===== src/rtl/store_hist_buf.sv =====
// Four-entry circular history of accepted stores; i_sel=0 reads the newest entry, 3 the oldest.
module store_hist_buf (
  input  logic        clk,
  input  logic        reset,
  input  logic        i_wr_en,
  input  logic [31:0] i_adr,
  input  logic [31:0] i_data,
  input  logic [1:0]  i_sel,
  output logic [31:0] o_adr,
  output logic [31:0] o_data
);

  logic [31:0] r_adr  [4];
  logic [31:0] r_data [4];
  logic [1:0]  r_wr_ptr;
  logic [1:0]  w_rd_idx;

  // NOTE: the ring is only four entries, so it is cleared on reset to keep reads deterministic.
  always_ff @(posedge clk or negedge reset) begin
    if (!reset) begin
      r_wr_ptr <= 2'd0;
      for (int i = 0; i < 4; i++) begin
        r_adr[i]  <= '0;
        r_data[i] <= '0;
      end
    end else if (i_wr_en) begin
      r_adr[r_wr_ptr]  <= i_adr;
      r_data[r_wr_ptr] <= i_data;
      r_wr_ptr         <= r_wr_ptr + 2'd1;
    end
  end

  // Pointer arithmetic wraps modulo 4, so newest = wr_ptr-1 and older entries step backwards.
  assign w_rd_idx = r_wr_ptr - 2'd1 - i_sel;
  assign o_adr    = r_adr[w_rd_idx];
  assign o_data   = r_data[w_rd_idx];

endmodule


===== config.mk =====
export PLATFORM = asap7
export DESIGN_NAME = store_hist_buf
export DESIGN_NICKNAME = d
export VERILOG_FILES = /design/src/rtl/store_hist_buf.sv
export SDC_FILE = /design/constraint.sdc
export NUM_CORES = 1
export LEC_CHECK = 0
export ABC_AREA = 1
export BUFFER_PORTS_ARGS = -buffer_cell BUFx2_ASAP7_75t_R
export CAP_MARGIN = 20
export CORE_MARGIN = 0.5
export CORE_UTILIZATION = 56
export CORNER = WC
export DETAILED_ROUTE_END_ITERATION = 12
export PLACE_DENSITY_LB_ADDON = 0.05
export SYNTH_ARGS = -nofsm -noshare
export SYNTH_HDL_FRONTEND = slang
export SYNTH_SLANG_ARGS = --single-unit

===== constraint.sdc =====
# times in ps, capacitances in fF
create_clock -name clk -period 440 [get_ports clk]
set_input_delay 66 -clock clk [delete_from_list [all_inputs] [get_ports clk]]
set_output_delay 66 -clock clk [all_outputs]
set_load 3 [all_outputs]

==> metrics.md, run 1 <==
| Metric | Value |
|---|---|
| Status | `finished, violations left` |
| Failing checks | `negative setup slack` |
| Flop pwr share | `0.265` |
| Longest Clk Path Bufs | `3` |
| DR WL/cell | `about 1.9 um` |
| Share of cells above drive strength 1 | `0.212` |
| Die X | `21.0 um` |
| Pins Over Slew Limit | `0` |
| Detailed-placement wirelength estimate | `2950 um` |
| GRT Total Usage | `0.128` |
| Cell row count | `73` |
| Routed wl M4 | `slightly below 500 um` |
| RSZ-0062 raised after global routing | `yes` |
| Final setup fails | `64` |
| Antenna diode count | `0` |
| Final hold viol count | `0` |
| PortBufs | `132` |
| Syn Std Cell Area | `224 um^2` |
| # IOs | `approximately 130` |
| Starting Density | `0.570` |
| Core ar. | `393 um^2` |
| Clock-pin slew on the worst setup and hold paths | `22 ps` |
| Power consumption | `a little under 0.004 W` |
| Fin nets | `2428` |
| Total CTS buffers | `35` |
| Post-synth top area share | `0.437` |
| Pre-CTS setup slack | `-20.9 ps` |
| Design area | `280 um^2` |
| Post-DP Area | `249 um^2` |
| Startpoint types | `register` |
| Die height | `around 21 um` |
| Period minus WS final | `610 ps` |
| Sequential area share after synthesis | `0.437` |
| Total gr overflow | `0` |
| Fill cells | `2186` |
| Crit Path Class | `reg2out` |
| Rel. slew slack | `0.383` |
| Crit path DAT | `544 ps` |
| Most common cell after layout, fill and taps aside | `NAND2x1` |
| Global-route wire length before repair | `7270 um` |
| Clock power frac | `0.127` |
| M2 wire length | `1710 um` |
| Largest area contributor in the netlist | `DFFASRHQNx1` |
| Synthesized area per cell | `about 0.12 um^2` |
| Worst skew pair latency | `~140 ps` |
| Initial DRC Count | `approximately 360` |
| Sw Ratio | `0.419` |
| Synth unique cells | `18` |
| Leakage | `roughly 2700 nW` |
| Worst Path Required | `374 ps` |
| Worst vdd ir | `approximately 5.6 mV` |
| Remaining antenna violation count | `0` |
| Fin crit share | `1.39` |
| Power Dens Cells | `14200 nW/um^2` |
| Max Freq | `~1600 MHz` |
| Largest net degree at the start of global routing | `about 70` |
| Routed wl M3 | `2410 um` |
| TritonCTS clock tree | `built` |
| Routed via count | `~16000` |
| Clock skew | `10.8 ps` |
| GPL Wtd Cong | `0.559` |
| Fin worst setup slack | `-170 ps` |
| Max cap viols | `0` |
| CP endpoint kind | `output port` |
| Commonest non-fill, non-tap cells in the layout | `NAND2x1, INVx1, DFFASRHQNx1, TIEHIx1, NOR2x1` |
| Synth warn | `1` |
| Die area | `~440 um^2` |
| Post-Syn Instances | `between 1500 and 2000` |
| Largest cells by area after synthesis | `DFFASRHQNx1, NAND2x1, NOR2x1` |
| Htree depth | `2` |
| P_sw | `~0.0017 W` |
| DR pass1 iterations | `4` |
| Drc violations | `0` |
| WL final | `4730 um` |
| Combinational power share | `0.608` |
| Area Growth Syn to Fin | `24.9%` |
| Vias in the first global route | `15000` |
| CP max FO | `21` |
| Vias/cell | `6.37` |
| Worst hold path type | `in2reg` |
| Root buffer cell | `BUFx4` |
| Cell-internal power | `0.00230 W` |
| #FFs+latches synth | `258` |
| Least-Margin Pin Slew | `about 200 ps` |
| CTS sink count | `between 200 and 300` |
## path summary, 6_finish.rpt
path,slack (ps),depth (start not counted),from,to
max reg2reg,9,6,r_wr_ptr[0],r_adr[78]
min in group asynchronous,19,4,reset,r_data[74]
min,12,4,i_adr[4],r_adr[100]
max in group asynchronous,334,4,reset,r_adr[80]
max,-170,9,r_wr_ptr[0],o_data[29]
min reg2reg,105,2,r_data[89],r_data[89]
## layout make-up
| type | count | area [um^2] | area share |
|---|---|---|---|
| Clock buffer | 60 | 9.10 | 0.0325 |
| Clock inverter | 3 | 0.219 | 0.000782 |
| Inverter | 324 | 14.2 | 0.0507 |
| Multi-Input combinational cell | 1101 | 104 | 0.370 |
| Sequential cell | 258 | 97.8 | 0.350 |
| Tap cell | 146 | 4.26 | 0.0152 |
| Tie cell | 258 | 11.3 | 0.0404 |
| Timing Repair Buffer | 381 | 39.2 | 0.140 |
## layer usage
layer,vias up,share of wire,track usage
M1,6230,-,-
M2,8815,0.36,0.307
M3,955,0.51,0.269
M4,131,0.10,0.0258
M5,0,0.025,0.0267
M6,0,0,0
M7,-,0,0
## sequential cells by signal, indices dropped and copies added (netlist names)
| signal | count |
|---|---|
| r_adr | 128 |
| r_data | 128 |
| r_wr_ptr | 2 |
## cells by family after synthesis
| family | share of synthesized area |
|---|---|
| xor gates and xnor gates | 0.00430 |
| and+or+nand+nor | 0.285 |
| AOI/OAI and AO/OA | 0.167 |
| other | 0.000195 |
| DFF | 0.437 |
| buffers and inverters | 0.107 |
## synthesized netlist by cell type
cell / instances
NAND2x2: 27
AND2x2: 1
DFFASRHQNx1: 258
NOR2x1: 257
INVx1: 324
NAND2x1: 422
BUFx4f: 1
OAI21x1: 128
AND3x1: 1
BUFx6f: 15
NOR2x2: 1
XNOR2x2: 1
TIEHIx1: 1
BUFx3: 34
XOR2x2: 5
AO21x1: 256
BUFx2: 61
OR3x1: 2
## power groups by stage
stage,combinational (W),sequential (W),clock (W)
floorplan,0.00171,0.00105,0
global placement,0.00206,0.00106,0
detailed placement,0.00207,0.00106,0
CTS,0.00214,0.00105,0.000508
global route,0.00252,0.00107,0.000529
finish,0.00241,0.00105,0.000503
## worst max-delay path, cell delays in order (launching register included)
cell and delay, ps:
DFFASRHQNx1 94, BUFx3 37, XOR2x2 60, BUFx2 41
BUFx12f 35, NAND2x1 20, NAND2x1 22, NAND2x1 23
NAND2x2 21, BUFx2 37
## stage by stage
stage	utilization	TNS [ps]	hold WS, ps	instances
after floorplan	-	0	37.8	2052
after global placement	0.635	-555	98.9	2299
after detailed placement	0.635	-788	97.8	2299
after CTS	0.688	-10720	3.04	2503
after global routing	0.712	-12249	0.375	2531
final	0.712	-10374	11.5	2531
## timing repair
item                                    CTS  global route
pin swaps                                 1            51
setup buffers                             8             5
gates cloned                              0             8
hold endpoints to repair                328            25
hold buffers                            133            15
endpoints found under the setup margin   64            80
Power figures use the tool's default switching activity.
==> run 2: changes to the inputs <==
--- a/config.mk
+++ b/config.mk
@@ -11,6 +11,7 @@
 export CORE_MARGIN = 0.5
 export CORE_UTILIZATION = 56
 export CORNER = WC
+export CTS_BUF_LIST = BUFx8_ASAP7_75t_R
 export DETAILED_ROUTE_END_ITERATION = 12
 export PLACE_DENSITY_LB_ADDON = 0.05
 export SYNTH_ARGS = -nofsm -noshare
==> run 2 against run 1 <==
  * The run still ends with negative setup slack unresolved
  * Sequential power hardly changed
  * Worst setup slack improved by 26 ps
  * First-iteration DRC count down 21%
  * Clock skew shrank 3.5 ps
  * Register-to-register slack worse by 5 ps
  * Die area unchanged
  * Via count is 2.8% lower
  * Flip-flop and latch count stayed put
  * Sequential share of layout area up 1.1 points
  * Critical path type unchanged
  * Largest power group unchanged
==> metrics.md, run 2 (synthesis results as in run 1) <==
| Metric | Value |
|---|---|
| Root buffer cell | `BUFx8` |
| Clock skew | `7.29 ps` |
| Rel. slew slack | `0.268` |
| Starting Density | `0.570` |
| Crit Path Class | `reg2out` |
| Total CTS buffers | `35` |
| CP endpoint kind | `output port` |
| Most common cell after layout, fill and taps aside | `NAND2x1` |
| Fin Hold WS | `10.2 ps` |
| GPL Wtd Cong | `0.559` |
| Vias in the first global route | `around 15000` |
| Htree depth | `2` |
| Vias/cell | `6.41` |
| Leakage | `around 2500 nW` |
| Design area | `271 um^2` |
| Power Dens Cells | `about 14000 nW/um^2` |
| # IOs | `133` |
| Fin worst setup slack | `-144 ps` |
| RSZ-0062 raised after global routing | `yes` |
| Fin nets | `between 2000 and 2500` |
| Crit path DAT | `around 520 ps` |
| WL final | `around 4500 um` |
| Total gr overflow | `0` |
| GRT Total Usage | `0.124` |
| Drc violations | `0` |
| Global-route wire length before repair | `approximately 7000 um` |
| Final hold viol count | `0` |
| Initial DRC Count | `~290` |
| Die height | `21.0 um` |
| Placed insts | `2299` |
| Share of cells above drive strength 1 | `0.176` |
| Period minus WS final | `a little under 600 ps` |
| DR pass1 iterations | `4` |
| Power consumption | `0.00387 W` |
| Largest net degree at the start of global routing | `61` |
| Fill cells | `2225` |
| Startpoint types | `register` |
| Worst skew pair latency | `117 ps` |
| Remaining antenna violation count | `0` |
| Die X | `approximately 21 um` |
| Status | `finished, violations left` |
| PortBufs | `132` |
| Die area | `441 um^2` |
| Antenna diode count | `0` |
| Max incr delay on CP | `roughly 98 ps` |
| Failing checks | `negative setup slack` |
| Clock-pin slew on the worst setup and hold paths | `between 20 and 25 ps` |
| Cell row count | `73` |
| Area Growth Syn to Fin | `21.0%` |
| Detailed-placement wirelength estimate | `around 3000 um` |
| CP max FO | `8` |
| Worst vdd ir | `5.38 mV` |
| Routed via count | `15700` |
| Final setup fails | `64` |
| Max cap viols | `0` |
| Largest registers | `r_adr (128), r_data (128), r_wr_ptr (2)` |
| Worst Path Required | `around 370 ps` |
| Least-Margin Pin Slew | `234 ps` |
| Worst Reg-to-Reg Cells | `6` |
| Pins Over Slew Limit | `0` |
| TritonCTS clock tree | `built` |
| Crit-path cells | `BUFx3 -> NOR2x2 -> INVx2 -> XOR2x2 -> BUFx12f -> BUFx12f -> NAND2x1 -> NAND2x1 -> BUFx3` |
| Longest Clk Path Bufs | `3` |
| DR WL/cell | `1.83 um` |
| Max Freq | `1710 MHz` |
| CP max-delay cell | `DFFASRHQNx1` |
| Core ar. | `393 um^2` |
| Worst hold path type | `in2reg` |
| Fin crit share | `1.33` |
| Commonest non-fill, non-tap cells in the layout | `NAND2x1, INVx1, DFFASRHQNx1, TIEHIx1, NOR2x1` |
| Hold depth | `3` |
| Post-DP Area | `around 250 um^2` |
| CTS sink count | `258` |
| Non-Filler Instances | `between 2000 and 2500` |
## run 2: cell types whose count changed in the layout (fill, tap and decap cells not counted), sizes merged
cell  previous run  this run
INV            327       341
BUF            441       343
## run 2: stage by stage
step                worst slack [ps]  utilization  setup TNS [ps]
finish                          -144        0.690           -8672
global route                    -172        0.690          -10500
CTS                             -147        0.674           -9063
detailed placement             -20.9        0.635            -788
global placement               -17.3        0.635            -555
floorplan                       14.0            -               0
## run 2: where the power goes
part | switching [W] | internal (W) | total (W)
registers | 0.000132 | 0.000919 | 0.00105
clock network | 0.000200 | 0.000282 | 0.000482
logic | 0.00131 | 0.00103 | 0.00234
## run 2: what timing repair did
item                                    4_1_cts  5_1_grt
pin swaps                                     1       36
hold buffers                                 68        1
resized for setup                            24      120
endpoints found under the hold margin       199        3
setup buffers                                 8        3
gates cloned                                  0        5
endpoints found under the setup margin       64       74
## run 2: layout make-up
cell class | instances | area (um^2) | area share
Inverter | 324 | 14.2 | 0.0524
Tap cell | 146 | 4.26 | 0.0157
Clock buffer | 46 | 8.05 | 0.0297
Clock inverter | 17 | 0.875 | 0.00323
Multi-Input combinational cell | 1101 | 103 | 0.382
Sequential cell | 258 | 97.8 | 0.361
Tie cell | 258 | 11.3 | 0.0417
Timing Repair Buffer | 297 | 31.0 | 0.114
## run 2: routing by layer
layer	routed length, um	track usage	up-vias	part of all wire
M7	0	0	-	0
M6	3	0	0	0.00067
M5	110	0.0268	2	0.024
M4	480	0.0269	124	0.11
M3	2260	0.259	887	0.50
M2	1640	0.296	8601	0.36
M1	-	-	6062	-
## run 2: critical path, delay by kind of cell (launching register included)
kind | cells | cell delay, ps
buffers and inverters | 5 | 167
XOR/XNOR | 1 | 61
AND/OR/NAND/NOR | 3 | 67
flip-flops | 1 | 98
## run 2: final timing paths
path	startpoint	endpoint	slack (ps)
worst max-delay path	r_wr_ptr[0]	o_data[24]	-144
worst min-delay path	i_adr[4]	r_adr[4]	10
worst max register to register	r_wr_ptr[0]	r_data[105]	4
worst min register to register	r_adr[72]	r_adr[72]	105
max in group asynchronous	reset	r_data[82]	246
min in group asynchronous	reset	r_data[32]	23
==> run 3: changes to the inputs <==
--- a/config.mk
+++ b/config.mk
@@ -6,7 +6,7 @@
 export NUM_CORES = 1
 export LEC_CHECK = 0
 export ABC_AREA = 1
-export BUFFER_PORTS_ARGS = -buffer_cell BUFx2_ASAP7_75t_R
+export BUFFER_PORTS_ARGS = -buffer_cell BUFx4_ASAP7_75t_R
 export CAP_MARGIN = 20
 export CORE_MARGIN = 0.5
 export CORE_UTILIZATION = 56
==> run 3 against run 2 <==
  * The run still ends with negative setup slack unresolved
  * Die area unchanged
  * Fmax grew 0.14%
  * Worst hold slack better by 1.4 ps
  * Global-route usage grew 0.21 points
  * Cell area rose by 2.6%
  * Clock skew up 0.50 ps
  * Critical path depth is 1 lower
  * Non-clock buffer count grew 12
  * Combinational power increased by 3%
  * Clock-buffer cell count down 2
  * Total power rose by 1.9%
  * Cell count rose by 0.33%
  * Critical endpoint is now o_data[17]
==> metrics.md, run 3 (synthesis results as in run 1) <==
| Metric | Value |
|---|---|
| Vias in the first global route | `14700` |
| Fin worst setup slack | `-143 ps` |
| M2 wire length | `1740 um` |
| Antenna diode count | `0` |
| Die X | `21.0 um` |
| Max Freq | `1710 MHz` |
| Rel. slew slack | `0.429` |
| Fin crit share | `1.33` |
| Multi-input logic area | `about 100 um^2` |
| Clock skew | `7.79 ps` |
| Startpoint types | `register` |
| Max incr delay on CP | `115 ps` |
| Reg area | `97.8 um^2` |
| Hold path startpoint | `i_wr_en` |
| Failing checks | `negative setup slack` |
| Total gr overflow | `0` |
| Routed via count | `15900` |
| Worst skew pair latency | `roughly 120 ps` |
| Period minus WS final | `just under 600 ps` |
| Worst Reg-to-Reg Cells | `9` |
| CP max FO | `27` |
| Top delay family on crit path | `buffers and inverters` |
| # IOs | `133` |
| DR pass1 iterations | `4` |
| Fin nets | `2356` |
| RSZ-0062 raised after global routing | `yes` |
| Worst vdd ir | `around 6 mV` |
| Longest Clk Path Bufs | `3` |
| Global-route wire length before repair | `7210 um` |
| Worst Setup SP | `r_wr_ptr[0]` |
| Least-Margin Pin Slew | `183 ps` |
| Remaining antenna violation count | `0` |
| Power consumption | `0.00394 W` |
| Status | `finished, violations left` |
| Commonest non-fill, non-tap cells in the layout | `NAND2x1, INVx1, DFFASRHQNx1, TIEHIx1` |
| Area Growth Syn to Fin | `24.2%` |
| Bufs and invs on worst path | `3` |
| Reg2Reg Capture Point | `r_adr[74]` |
| Fill cells | `between 2000 and 2500` |
| DR WL/cell | `1.89 um` |
| CTS sink count | `258` |
| Core ar. | `slightly below 400 um^2` |
| TritonCTS clock tree | `built` |
| Worst Path Required | `roughly 370 ps` |
| Leakage | `2750 nW` |
| PortBufs | `between 100 and 150` |
| Largest registers | `r_adr (128), r_data (128), r_wr_ptr (2)` |
| Clock-pin slew on the worst setup and hold paths | `23 ps` |
| GPL Wtd Cong | `around 0.53` |
| Most used cell, CP | `NAND2x1` |
| Htree depth | `2` |
| Initial DRC Count | `about 270` |
| WL final | `4650 um` |
| Crit-path cells | `BUFx3 -> AND2x6 -> BUFx12f -> OAI21x1 -> NAND2x1 -> NAND2x1 -> NAND2x2 -> BUFx4` |
| Crit Path Class | `reg2out` |
| Pins Over Slew Limit | `0` |
| Largest net degree at the start of global routing | `76` |
| Detailed-placement wirelength estimate | `2990 um` |
| Final hold viol count | `0` |
| GRT Total Usage | `0.126` |
| Crit path DAT | `517 ps` |
| Origin of the critical flop-to-flop path | `r_wr_ptr[0]` |
| Die area | `441 um^2` |
| Pre-CTS setup slack | `-32.3 ps` |
| Starting Density | `0.570` |
| Root buffer cell | `BUFx8` |
| Cell row count | `73` |
| Die height | `21.0 um` |
| Share of cells above drive strength 1 | `0.183` |
| Worst hold endpoint | `r_wr_ptr[0]` |
| Worst hold path type | `in2reg` |
| Routed wl M3 | `2310 um` |
| Flop2flop setup slack | `-42 ps` |
| Final setup fails | `289` |
| Drc violations | `0` |
| Vias/cell | `~6.5` |
| Hold depth | `2` |
| Most common cell after layout, fill and taps aside | `NAND2x1` |
| Routed wl M4 | `476 um` |
| CP max-delay cell | `DFFASRHQNx1` |
| Max cap viols | `0` |
| Final Util | `0.708` |
| Total CTS buffers | `34` |
| CP endpoint kind | `output port` |
| Power Dens Cells | `14200 nW/um^2` |
[run 3: power by group]
| group | internal, W | total, W | switching [W] |
|---|---|---|---|
| sequential | 0.000919 | 0.00105 | 0.000134 |
| combinational | 0.00111 | 0.00242 | 0.00132 |
| clock | 0.000269 | 0.000465 | 0.000196 |
[run 3: what timing repair did]
item / CTS / global route
gates cloned: 4 / 13
endpoints found under the setup margin: 64 / 208
hold buffers: 66 / 0
pin swaps: 3 / 12
hold endpoints to repair: 203 / 0
setup buffers: 3 / 14
[run 3: final cells by class]
cell class                 count  area share
timing repair buffer         309       0.137
inverter                     324      0.0512
tap                          146      0.0153
sequential                   258       0.352
clock inverter                14     0.00252
tie                          258      0.0406
clock buffer                  44      0.0277
multi-input combinational   1102       0.374
[run 3: worst register-to-register path: stages, from the launching register on]
cell	delay, ps
DFFASRHQNx1	115
BUFx3	50
BUFx6f	28
BUFx6f	25
BUFx12f	25
OR3x1	54
BUFx6f	45
BUFx6f	50
NOR2x1	28
AO21x1	27
[run 3: per-stage QoR]
stage | cell area (um^2) | std cells | hold slack, ps | TNS [ps]
4_1_cts | 270 | 2429 | 4.74 | -8750
3_5_place_dp | 253 | 2298 | 90.6 | -1616
5_1_grt | 278 | 2455 | 3.26 | -16383
2_1_floorplan | 235 | 2052 | 37.8 | 0
6_report | 278 | 2455 | 11.6 | -12196
3_3_place_gp | 253 | 2298 | 91.7 | -1344
[run 3: how the worst max path moves through the flow]
stage / end / slack, ps / cells after the start
4_1_cts: o_adr[17] / -143 / 8
3_5_place_dp: o_adr[22] / -32 / 7
2_1_floorplan: o_adr[10] / 14 / 5
5_1_grt: o_data[2] / -161 / 8
6_report: o_data[17] / -143 / 8
3_3_place_gp: o_data[6] / -28 / 7
[run 3: per-layer routing]
metal,part of all wire,track usage
M6,0,0
M2,0.37,0.313
M5,0.026,0.0258
M7,0,0
M4,0.10,0.0205
M3,0.50,0.260
